===== src/rtl/mux_rr_arbiter_if.sv =====
// Request/grant bundle between four requesters and the round-robin arbiter.
// The arbiter's sel output also drives the select pins of the shared mux_4x1.
interface mux_rr_arbiter_if;
    logic       en;
    logic [3:0] req;
    logic [3:0] gnt;
    logic [1:0] sel;
    logic       busy;

    modport master (output en, output req, input gnt, input sel, input busy);
    modport slave  (input en, input req, output gnt, output sel, output busy);
endinterface


===== src/rtl/mux_rr_arbiter.sv =====
// Round-robin owner sequencer for a shared 4:1 mux with a bounded hold time.
// All outputs are registered, so there is no combinational path from req to gnt.
module mux_rr_arbiter #(
    parameter int unsigned MAX_HOLD = 8
) (
    input logic             clk,
    input logic             rst_n,
    mux_rr_arbiter_if.slave bus
);

    typedef enum logic {IDLE, GRANT} state_t;

    localparam logic [7:0] HOLD_LAST = 8'(MAX_HOLD - 1);

    state_t     state;
    logic [7:0] hold_cnt;
    logic [1:0] ptr;

    logic [3:0] others;
    logic [1:0] pick_all;
    logic [1:0] pick_other;
    logic [1:0] new_owner;
    logic       do_grant;
    logic       to_idle;

    // First set bit of r, scanning from start upward modulo 4; start if none.
    function automatic logic [1:0] pick(input logic [3:0] r, input logic [1:0] start);
        logic [1:0] idx;
        pick = start;
        for (int k = 3; k >= 0; k--) begin
            idx = start + 2'(k);
            if (r[idx]) pick = idx;
        end
    endfunction

    assign others     = bus.req & ~bus.gnt;
    assign pick_all   = pick(bus.req, ptr);
    assign pick_other = pick(others, ptr);

    always_comb begin
        // NOTE: every output gets a default before the case, so no path leaves one unassigned and no latch is inferred.
        do_grant  = 1'b0;
        to_idle   = 1'b0;
        new_owner = pick_all;
        case (state)
            IDLE: do_grant = bus.en && (|bus.req);
            GRANT: begin
                if (!bus.en) begin
                    to_idle = 1'b1;
                end else if (!bus.req[bus.sel]) begin
                    // Voluntary release hands straight to the next requester, no idle bubble.
                    do_grant = |bus.req;
                    to_idle  = ~(|bus.req);
                end else if (hold_cnt == HOLD_LAST && (|others)) begin
                    do_grant  = 1'b1;
                    new_owner = pick_other;
                end
            end
            default: to_idle = 1'b1;
        endcase
    end

    // NOTE: reset is asynchronous, so outputs clear the moment rst_n falls, even mid-grant.
    always_ff @(posedge clk or negedge rst_n) begin
        if (!rst_n) begin
            state    <= IDLE;
            bus.gnt  <= 4'b0000;
            bus.sel  <= 2'b00;
            bus.busy <= 1'b0;
            hold_cnt <= 8'd0;
            ptr      <= 2'd0;
        end else if (do_grant) begin
            // NOTE: non-blocking assignments let every register see pre-edge values, whatever the statement order.
            state    <= GRANT;
            bus.gnt  <= 4'b0001 << new_owner;
            bus.sel  <= new_owner;
            bus.busy <= 1'b1;
            hold_cnt <= 8'd0;
            ptr      <= new_owner + 2'd1;
        end else if (to_idle) begin
            state    <= IDLE;
            bus.gnt  <= 4'b0000;
            bus.busy <= 1'b0;
        end else if (state == GRANT && hold_cnt != HOLD_LAST) begin
            // Saturate so a late competitor triggers rotation on its first edge.
            hold_cnt <= hold_cnt + 8'd1;
        end
    end

endmodule


===== src/flat_wrapper.sv =====
// flat-port wrapper written by rule: the top's interface ports become plain ports
module mux_rr_arbiter_flat 
#(
    parameter int unsigned MAX_HOLD = 8
)
  (clk, rst_n, bus_en, bus_req, bus_gnt, bus_sel, bus_busy);
  mux_rr_arbiter_if bus_i ();
  input logic clk;
  input logic rst_n;
  input wire logic [$bits(bus_i.en)-1:0] bus_en;
  input wire logic [$bits(bus_i.req)-1:0] bus_req;
  output wire logic [$bits(bus_i.gnt)-1:0] bus_gnt;
  output wire logic [$bits(bus_i.sel)-1:0] bus_sel;
  output wire logic [$bits(bus_i.busy)-1:0] bus_busy;
  assign bus_i.en = bus_en;
  assign bus_i.req = bus_req;
  assign bus_gnt = bus_i.gnt;
  assign bus_sel = bus_i.sel;
  assign bus_busy = bus_i.busy;
  mux_rr_arbiter #(.MAX_HOLD(MAX_HOLD)) u_core (.clk(clk), .rst_n(rst_n), .bus(bus_i));
endmodule

===== config.mk =====
export PLATFORM = asap7
export DESIGN_NAME = mux_rr_arbiter_flat
export DESIGN_NICKNAME = d
export VERILOG_FILES = /design/src/rtl/mux_rr_arbiter_if.sv /design/src/rtl/mux_rr_arbiter.sv /design/src/flat_wrapper.sv
export SDC_FILE = /design/constraint.sdc
export NUM_CORES = 1
export LEC_CHECK = 0
export BUFFER_PORTS_ARGS = -buffer_cell BUFx2_ASAP7_75t_R
export CORE_AREA = 2 2 7.9 7.5
export CORNER = TC
export CTS_BUF_LIST = BUFx8_ASAP7_75t_R
export CTS_CLUSTER_SIZE = 16
export DETAILED_ROUTE_END_ITERATION = 10
export DIE_AREA = 0 0 9.9 9.5
export PLACE_DENSITY_LB_ADDON = 0.25
export SLEW_MARGIN = 20
export SYNTH_ARGS = -nofsm -noshare
export SYNTH_HDL_FRONTEND = slang
export SYNTH_SLANG_ARGS = --single-unit

===== constraint.sdc =====
# times in ps, capacitances in fF
create_clock -name clk -period 440 [get_ports clk]
set_clock_uncertainty 20 [all_clocks]
set_input_delay 110 -clock clk [delete_from_list [all_inputs] [get_ports clk]]
set_output_delay 110 -clock clk [all_outputs]
set_load 1 [all_outputs]

== Word level (Yosys, flattened, before mapping) ==
Index checks and enable logic that the tools add are counted.
Word-level totals
  flip-flop bits (word level): 17
  word-level logic and storage cells: 75
  output and inout bits: 7
Cells by class
  muxes and demuxes: 44
  shift operators: 1
  reductions and logical operators: 8
  add/sub/neg operators: 5
  equal/unequal tests: 3
  bitwise operators: 4
  order comparisons: 5
Operator list (number)
  2-to-1 mux 2 bit: 12
  2-to-1 mux 8 bit: 3
  binary-select mux 1 bit (select 2 bit): 9
  2-to-1 mux 1 bit: 17
  < comparator 2 x 3 -> 1 bit, second input constant: 5
  adder 8 x 1 -> 8 bit, second input constant: 1
  == test 8 x 3 -> 1 bit, second input constant: 1
  2-to-1 mux 4 bit: 2
  inequality test 8 x 3 -> 1 bit, second input constant: 1
  OR reduction 4 bit: 2
  adder 2 x 1 -> 2 bit, second input constant: 2
  adder 2 bit, second input constant: 2
  AND 4 bit: 1
  inverter 4 bit: 1
  nonzero test 2 bit: 2
  left shift 1 x 2 -> 4 bit, first input constant: 1
  logical AND 1 bit: 3
  inequality test 2 x 1 -> 1 bit, second input constant: 1
  inverter 1 bit: 2
  case mux 1 bit (2 select lines): 1
  AND reduction 2 bit: 1

== Depth between registers and ports, before layout ==
Gate-level depths: netlist of run 1.
  word-level depth: 14
  depth in mapped cells: 8

== Worst setup path before layout of run 1 ==
No wires, ideal clock.
  kind: input-to-reg
  from: in bus_req[0]
  to: reg u_core.hold_cnt[7]
  arrival: 363.3 ps
  stages on the path: 8
  path slack: 37.9 ps
  cell sequence: BUFx3 > OR4x2 > NAND2x1 > OR4x1 > OR5x1 > OR3x1 > XOR2x2 > AND2x2
Between the ends
  cells in the longest elaborated chain, start to end: 9
  elaborated cells between the ends (all ways): 19
RTL lines
  start, declared: line flat_wrapper.sv:11  | input wire logic [$bits(bus_i.req)-1:0] bus_req;
  AND 4 bit: line mux_rr_arbiter.sv:36  | assign others = bus.req & ~bus.gnt;
  OR reduction 4 bit: line mux_rr_arbiter.sv:54  | end else if (hold_cnt == HOLD_LAST && (|others)) begin
  logical AND 1 bit: line mux_rr_arbiter.sv:54
  2-to-1 mux 1 bit: line mux_rr_arbiter.sv:54
  2-to-1 mux 1 bit: line mux_rr_arbiter.sv:50  | end else if (!bus.req[bus.sel]) begin
  2-to-1 mux 1 bit: line mux_rr_arbiter.sv:48  | if (!bus.en) begin
  case mux 1 bit (2 select lines): line mux_rr_arbiter.sv:45  | case (state)
  inequality test 2 x 1 -> 1 bit (no line) or nonzero test 2 bit (tied branches)
  AND reduction 2 bit (no line)
  end signal, assigned: line mux_rr_arbiter.sv:86  | hold_cnt <= hold_cnt + 8'd1;
  end, declared: line mux_rr_arbiter.sv:16  | logic [7:0] hold_cnt;
Parallel ways exist; a longest one is shown, timed or not. The select of a mux whose other input is x is not followed.
A chain may end at the register's enable or synchronous reset.

== Worst setup path after layout of run 1 ==
  from: in bus_req[2]
  to: reg, netlist name u_core.bus.sel[0]
Between the ends
  cells in the longest elaborated chain, start to end: 11
  elaborated cells between the ends (all ways): 39
RTL lines
  AND 4 bit: line mux_rr_arbiter.sv:36
  binary-select mux 1 bit (select 2 bit): line mux_rr_arbiter.sv:32  | if (r[idx]) pick = idx;
  2-to-1 mux 1 bit (implied by the code): line mux_rr_arbiter.sv:32
  2-to-1 mux 2 bit (4 in a row): line mux_rr_arbiter.sv:32
  2-to-1 mux 2 bit: line mux_rr_arbiter.sv:54
  2-to-1 mux 2 bit: line mux_rr_arbiter.sv:50
  2-to-1 mux 2 bit: line mux_rr_arbiter.sv:48
  2-to-1 mux 2 bit: line mux_rr_arbiter.sv:45
Parallel ways exist; a longest one is shown, timed or not. The select of a mux whose other input is x is not followed.

==> metrics.yaml, run 1 <==
critical_path:
  cp-end-kind: "register"
  critPathMaxStageDelay_ps: 49
  path_delay_family: "simple AND/OR/NAND/NOR gates"
  cp-start-kind: "primary input"
  crit_type: "in2reg"
  crit_path_cell_trace: "BUFx2, INVx1, OA211x2, OR3x2, OR5x1, NAND3x1, AND3x1, AO21x1"
  cp.arrival_ps: 378
  crit_buf_inv: 2
  worst-path-max-fanout: 7
  worstPathRequired_ps: 446
  r2r-start: "u_core.ptr[0]$_DFFE_PN0P_"
  crit_start: "bus_req[2]"
  crit_slowest_cell: "OR5x1"
grt:
  gr-total-overflow: 0
  grt_usage_pct: 4.60
  grt_pass1_vias: 1257
  grt_pass1_wl_um: 580
  grt_max_degree: 18
placement:
  gp_congestion: 0.518
  placed_cells: 198
  pre_cts_ws_ps: 18.7
  dp_hpwl_um: 276
  port_buffers: 13
timing:
  fin_setup_tns_ps: 0
  setup_viol: 0
  finalCritPeriodShare_pct: 84.4
  worstMarginPinSlew_ps: 100
  rsz0062_at_grt: "false"
  max_freq_ghz: 2.69
  relSlewSlack_pct: 68.7
  setup_ws_ps: 68.5
  final-max-slew-violation-count: 0
  period_needed_ps: 371
  hold_violations: 0
clock_network:
  clock-root-buffer: "BUFx8"
  clockBufferDepth: 2
  cts_buffers: 3
  cts_tree: "built"
  postCtsHoldBufs: 0
  cts.sinks: 17
  clk_latency_ps: 44
  htreeDepth: 1
  cts_resized: 0
  cts.reportedPaths.clkPinSlew_ps: 13
  cts_setup_buffers: 0
floorplan:
  rows: 19
  io-pin-count: 14
  start_util_pct: 59.1
  coreArea_sq_um: 29.9
  die_w_um: 9.90
  die_h_um: 9.50
  die_area_sq_um: 94.1
logic_synthesis:
  synth_most_common_cell: "DFFASRHQNx1"
  synth_top_area_cell: "DFFASRHQNx1"
  yosysUniqueCellTypes: 31
  yosys.area_share.simple_pct: 29.7
  synth_comb_area_leader: "simple AND/OR/NAND/NOR gates"
  syn_area_per_cell_sq_um: 0.133
  postSynth.asyncResetShare_pct: 100
  yosys-top-cells-count: "DFFASRHQNx1 (17), AND2x2 (14), INVx1 (14)"
  syn_area_sq_um: 17.7
  synth-xor-area-share_pct: 3.63
  seq_area_frac_synth_pct: 36.5
  ys_warn_count: 1
  ys.flop_type: "DFFASRHQNx1"
  synth_top_area_share_pct: 36.5
  synth_compound_area_share_pct: 23.5
  netlist_top_cells_area: "DFFASRHQNx1 (36%), AND2x2 (6.9%), NAND2x1 (5.0%)"
  netlist_instances: 133
  synth-adder-area-share_pct: 0
  synth_seq_cells: 17
route:
  wire_per_inst_um: 1.67
  dr_wl_m4_um: 37
  firstDrtPassIters: 2
  vias: 1349
  wl_m2_um: 137
  drc_errors: 0
  wirelength_um: 337
  final_antenna_net_count: 0
  m3WireLength_um: 155
  vias_per_cell: 6.68
  drtIter0Drc: 51
min_path:
  hold_class: "in2async"
run_status:
  outcome: "completed"
cells_and_area:
  seqCellArea_sq_um: 6.44
  syn_to_final_growth_pct: 17.7
  multi_input_area_sq_um: 10.0
  layout-drive-gt1-share_pct: 30.5
  final.fill_count: 181
  final_cells: 202
  diodes: 0
  nets: 172
pwr:
  powerDensity_nw_per_um2: 10500
  p_leak_nw: 13.6
  ir_drop_uv: 6170
flow_run:
  max-cap-violations: 0
-- report_power, final --
group / internal, mW / total, mW / switching [mW] / leakage (nW)
Combinational: 0.0550 / 0.112 / 0.0573 / 10.2
Sequential: 0.0513 / 0.0687 / 0.0174 / 2.67
Clock: 0.0236 / 0.0380 / 0.0144 / 0.742
-- cell families (layout without fill, tap and decap cells) --
family	after synthesis	count (layout)
flip-flops	17	17
buffers and inverters	20	35
XOR/XNOR	4	4
AND/OR/NAND/NOR	56	56
AO/OA/AOI/OAI	35	35
other	1	17
-- cell type report --
| class | count | share of cell area, % |
|---|---|---|
| Sequential cell | 17 | 31.0 |
| Clock inverter | 1 | 0.210 |
| Tap cell | 38 | 5.33 |
| Multi-Input combinational cell | 95 | 48.3 |
| Inverter | 15 | 3.23 |
| Timing Repair Buffer | 16 | 5.82 |
| Tie cell | 17 | 3.58 |
| Clock buffer | 3 | 2.52 |
-- per-stage QoR --
step	hold slack [ps]	total power [mW]	utilization [%]	cell area, sq um
floorplan	50.7	0.160	-	18.4
global placement	52.9	0.180	67.6	20.2
detailed placement	54.7	0.182	67.6	20.2
CTS	54.3	0.220	69.5	20.8
global route	54.7	0.228	69.5	20.8
finish	53.8	0.219	69.5	20.8
-- cell usage in the layout (no fill, tap or decap), types with 7 or more instances in the layout --
master	count
DFFASRHQNx1	17
TIEHIx1	17
INVx1	15
AND2x2	14
BUFx2	13
NAND2x1	10
AND3x1	9
AO21x1	7
-- state kept, by name, summed over array words and instances, names as in the netlist --
name / count
u_core.ptr: 2
u_core.bus.busy: 1
u_core.hold_cnt: 8
u_core.bus.sel: 2
u_core.bus.gnt: 4
-- path summary, 6_finish.rpt --
kind                                             endpoint  depth (start not counted)  slack, ps
min                        u_core.hold_cnt[1]$_DFFE_PN0P_                          1         54
max in group asynchronous  u_core.hold_cnt[6]$_DFFE_PN0P_                          1        329
max                         u_core.bus.sel[0]$_DFFE_PN0P_                          8         69
min reg2reg                u_core.hold_cnt[6]$_DFFE_PN0P_                          2         55
min in group clk           u_core.hold_cnt[6]$_DFFE_PN0P_                          2         55
max reg2reg                 u_core.bus.gnt[0]$_DFFE_PN0P_                          7         74
-- per-layer routing --
layer | global-route usage, % | vias up | share of wire, %
M4 | 2.00 | 6 | 11
M5 | 0.755 | 0 | 2.4
M3 | 8.91 | 76 | 46
M2 | 10.6 | 750 | 41
M6 | 0 | 0 | 0
M7 | 0 | - | 0
M1 | - | 517 | -
-- worst reg2reg max path, stage by stage, from the launching register on --
cell and delay (ps):
DFFASRHQNx1 97, INVx1 44, AND3x1 25, OA21x2 23
OR5x1 53, AO21x1 33, NAND2x1 23, AO32x1 30
Power figures use the tool's default switching activity.
==> run 2, diff against run 1 <==
==> constraint.sdc (replaced) <==
# times in ps, capacitances in fF
create_clock -name clk -period 390 [get_ports clk]
set_clock_uncertainty 20 [all_clocks]
set_input_delay 97.5 -clock clk [delete_from_list [all_inputs] [get_ports clk]]
set_output_delay 97.5 -clock clk [all_outputs]
set_load 1 [all_outputs]
==> metrics.yaml, run 2 (synthesis gave the netlist of run 1 again) <==
route:
  wirelength_um: 338
  firstDrtPassIters: 2
  vias_per_cell: 6.52
  wire_per_inst_um: 1.63
  drc_errors: 0
  drtIter0Drc: 14
  final_antenna_net_count: 0
  vias: 1350
timing:
  relSlewSlack_pct: 76.1
  max_freq_ghz: 2.90
  setup_ws_ps: 44.9
  final-max-slew-violation-count: 0
  finalCritPeriodShare_pct: 88.5
  hold_violations: 0
  fin_setup_tns_ps: 0
  period_needed_ps: 345
  rsz0062_at_grt: "false"
  setup_viol: 0
  worstMarginPinSlew_ps: 76.3
clock_network:
  postCtsHoldBufs: 0
  cts_buffers: 3
  cts_tree: "built"
  cts.reportedPaths.clkPinSlew_ps: 13
  cts_resized: 0
  htreeDepth: 1
  cts.sinks: 17
  clk_latency_ps: 44
  clock-root-buffer: "BUFx8"
  cts_setup_buffers: 0
  clockBufferDepth: 2
critical_path:
  worst-r2r-setup-slack_ps: 45
  crit_type: "reg2reg"
  worst-path-max-fanout: 4
  worstReg2RegEnd: "u_core.bus.gnt[2]$_DFFE_PN0P_"
  cp.arrival_ps: 351
  cp-endpoint: "u_core.bus.gnt[2]$_DFFE_PN0P_"
  crit_start: "u_core.hold_cnt[5]$_DFFE_PN0P_"
  r2r_cells: 7
  cp-end-kind: "register"
  cp-start-kind: "register"
  worstPathRequired_ps: 396
  r2r-start: "u_core.hold_cnt[5]$_DFFE_PN0P_"
placement:
  port_buffers: 13
  pre_cts_ws_ps: 0.571
  gp_congestion: 0.503
  placed_cells: 203
  dp_hpwl_um: 278
pwr:
  ir_drop_uv: 6560
  powerDensity_nw_per_um2: 11800
  p_leak_nw: 14.2
cells_and_area:
  diodes: 0
  syn_to_final_growth_pct: 20.1
  largest_reg_flops: 8
  final_cells: 207
  nets: 177
  layout_common_cells: "DFFASRHQNx1 (17), TIEHIx1 (17), INVx1 (15)"
  top_regs: "u_core.hold_cnt (8), u_core.bus.gnt (4)"
  layout-drive-gt1-share_pct: 32.5
  final.fill_count: 174
  top_register: "u_core.hold_cnt"
grt:
  grt_max_degree: 18
  grt_usage_pct: 4.54
  gr-total-overflow: 0
  grt_pass1_wl_um: 563
  grt_pass1_vias: 1256
min_path:
  hold_class: "in2async"
floorplan:
  die_w_um: 9.90
  die_h_um: 9.50
  start_util_pct: 59.1
  rows: 19
  die_area_sq_um: 94.1
  coreArea_sq_um: 29.9
  io-pin-count: 14
flow_run:
  max-cap-violations: 0
run_status:
  outcome: "completed"
## run 2: cell types whose count changed in the layout (fill, tap and decap cells not counted)
| cell | previous run | this run |
|---|---|---|
| BUFx3 | 3 | 8 |
## run 2: worst min path at each step
stage / start / end / slack [ps] / cells after the start
6_report: rst_n / u_core.hold_cnt[7]$_DFFE_PN0P_ / 42 / 1
5_1_grt: rst_n / u_core.hold_cnt[7]$_DFFE_PN0P_ / 43 / 1
4_1_cts: rst_n / u_core.hold_cnt[7]$_DFFE_PN0P_ / 42 / 1
3_5_place_dp: u_core.ptr[0]$_DFFE_PN0P_ / u_core.ptr[0]$_DFFE_PN0P_ / 45 / 1
3_3_place_gp: u_core.ptr[0]$_DFFE_PN0P_ / u_core.ptr[0]$_DFFE_PN0P_ / 45 / 1
2_1_floorplan: u_core.hold_cnt[6]$_DFFE_PN0P_ / u_core.hold_cnt[6]$_DFFE_PN0P_ / 51 / 2
## run 2: where the power goes
| part | total [mW] | internal [mW] | switching [mW] |
|---|---|---|---|
| Clock | 0.0425 | 0.0266 | 0.0160 |
| Sequential | 0.0734 | 0.0579 | 0.0155 |
| Combinational | 0.134 | 0.0643 | 0.0694 |
## run 2: final cells by class
| cell class | instances | area, sq um | share of cell area, % |
|---|---|---|---|
| Inverter | 15 | 0.671 | 3.16 |
| Multi-Input combinational cell | 95 | 10.0 | 47.3 |
| Clock inverter | 1 | 0.0437 | 0.206 |
| Clock buffer | 3 | 0.525 | 2.47 |
| Sequential cell | 17 | 6.44 | 30.4 |
| Tap cell | 38 | 1.11 | 5.22 |
| Tie cell | 17 | 0.744 | 3.50 |
| Timing Repair Buffer | 21 | 1.65 | 7.76 |
## run 2: through the flow
step                util [%]  hold WS (ps)  total power [mW]  cell area [sq um]
detailed placement      69.1          44.7             0.208               20.7
global route            71.0          42.8             0.260               21.2
global placement        69.1          44.8             0.206               20.7
finish                  71.0          41.9             0.250               21.2
floorplan                  -          50.7             0.180               18.4
CTS                     71.0          41.9             0.251               21.2
## run 2: metal layers
metal	vias up	wire [um]	global-route usage (%)
M7	-	0	0
M4	10	46	2.51
M1	527	-	-
M5	0	6	0.666
M6	0	0	0
M2	734	131	10.4
M3	79	154	8.55
## run 2: critical path, cell delays in order, from the launching register on
cell and delay, ps:
DFFASRHQNx1 71, AND4x1 35, AND4x1 38, NAND3x1 21
OR5x1 53, AO21x1 33, NAND2x1 23, AO32x1 31
==> run 3, diff against run 2 <==
==> constraint.sdc (replaced) <==
# times in ps, capacitances in fF
create_clock -name clk -period 390 [get_ports clk]
set_clock_uncertainty 20 [all_clocks]
set_input_delay 78 -clock clk [delete_from_list [all_inputs] [get_ports clk]]
set_output_delay 78 -clock clk [all_outputs]
set_load 1 [all_outputs]
==> metrics.yaml, run 3 (synthesis gave the netlist of run 1 again) <==
run_status:
  outcome: "completed"
timing:
  relSlewSlack_pct: 76.1
  max_freq_ghz: 2.88
  fin_setup_tns_ps: 0
  worstMarginPinSlew_ps: 76.4
  hold_violations: 0
  period_needed_ps: 347
  setup_viol: 0
  setup_ws_ps: 43.1
  finalCritPeriodShare_pct: 89.0
  final-max-slew-violation-count: 0
  rsz0062_at_grt: "false"
cells_and_area:
  top_regs: "u_core.hold_cnt (8), u_core.bus.gnt (4)"
  syn_to_final_growth_pct: 19.6
  largest_reg_flops: 8
  final.fill_count: 170
  diodes: 0
  final_core_util_pct: 70.7
  nets: 176
  layout_common_cells: "DFFASRHQNx1 (17), TIEHIx1 (17), INVx1 (15)"
  layout-drive-gt1-share_pct: 32.1
  top_register: "u_core.hold_cnt"
route:
  vias: 1332
  m3WireLength_um: 158
  vias_per_cell: 6.47
  wirelength_um: 334
  wire_per_inst_um: 1.62
  dr_wl_m4_um: 41
  firstDrtPassIters: 3
  wl_m2_um: 127
  final_antenna_net_count: 0
  top_layer: "M5"
  drc_errors: 0
  drtIter0Drc: 34
pwr:
  powerDensity_nw_per_um2: 11800
  p_leak_nw: 14.1
  total_power_uw: 250
  ir_drop_uv: 7630
clock_network:
  clk_latency_ps: 44
  postCtsHoldBufs: 0
  cts.sinks: 17
  clockBufferDepth: 2
  cts.reportedPaths.clkPinSlew_ps: 14
  cts_setup_buffers: 0
  clock-root-buffer: "BUFx8"
  cts_tree: "built"
  cts_resized: 0
  cts_buffers: 3
  htreeDepth: 1
critical_path:
  worstPathRequired_ps: 398
  cp-end-kind: "register"
  worst-path-max-fanout: 4
  cp-start-kind: "register"
  crit_type: "reg2reg"
  cp.arrival_ps: 354
grt:
  gr-total-overflow: 0
  grt_pass1_wl_um: 538
  grt_usage_pct: 4.35
  grt_pass1_vias: 1221
  grt_max_degree: 18
placement:
  port_buffers: 13
  gp_congestion: 0.519
  dp_hpwl_um: 272
  pre_cts_ws_ps: 19.9
floorplan:
  start_util_pct: 59.1
  die_w_um: 9.90
  coreArea_sq_um: 29.9
  rows: 19
  die_h_um: 9.50
  die_area_sq_um: 94.1
  io-pin-count: 14
flow_run:
  max-cap-violations: 0
min_path:
  hold_class: "in2async"
-- run 3: cell type report --
type	count	area [sq um]	area share [%]
clock inverters	1	0.0437	0.207
clock buffers	3	0.525	2.48
tie cells	17	0.744	3.52
well taps	38	1.11	5.24
inverters	15	0.671	3.17
multi-input cells	95	10.0	47.5
repair buffers	20	1.56	7.38
flip-flops and latches	17	6.44	30.5
-- run 3: stage by stage --
stage                     area (sq um)  hold slack [ps]  std cells
after floorplan                   18.4             36.8        149
after global placement            20.6             43.0        202
after detailed placement          20.6             46.2        202
after CTS                         21.1             22.4        206
after global routing              21.1             23.4        206
final                             21.1             21.9        206
-- run 3: worst paths after layout --
check,start,cells past startpoint,slack [ps],end
min,rst_n,1,22,u_core.bus.sel[1]$_DFFE_PN0P_
min in group clk,u_core.ptr[0]$_DFFE_PN0P_,1,46,u_core.ptr[0]$_DFFE_PN0P_
min reg2reg,u_core.ptr[0]$_DFFE_PN0P_,1,46,u_core.ptr[0]$_DFFE_PN0P_
max,u_core.hold_cnt[3]$_DFFE_PN0P_,7,43,u_core.bus.gnt[0]$_DFFE_PN0P_
max in group asynchronous,rst_n,1,310,u_core.ptr[1]$_DFFE_PN0P_
max reg2reg,u_core.hold_cnt[3]$_DFFE_PN0P_,7,43,u_core.bus.gnt[0]$_DFFE_PN0P_
-- run 3: worst max-delay path, stage by stage (launching register included) --
cell	delay (ps)
DFFASRHQNx1	71
AND4x1	36
AND4x1	38
NAND3x1	21
OR5x1	52
AO21x1	33
NAND2x1	25
AO32x1	32
-- run 3: report_power, final --
| group | total (mW) | leakage [nW] | switching [mW] | internal [mW] |
|---|---|---|---|---|
| logic | 0.134 | 10.7 | 0.0697 | 0.0642 |
| registers | 0.0734 | 2.67 | 0.0155 | 0.0579 |
| clock network | 0.0430 | 0.742 | 0.0164 | 0.0266 |
| total | 0.250 | 14.1 | 0.102 | 0.149 |
-- run 3: metal layers --
| metal | vias up | track usage, % |
|---|---|---|
| M1 | 525 | - |
| M3 | 87 | 8.25 |
| M6 | 0 | 0 |
| M4 | 10 | 2.30 |
| M5 | 0 | 0.933 |
| M2 | 710 | 9.71 |
| M7 | - | 0 |
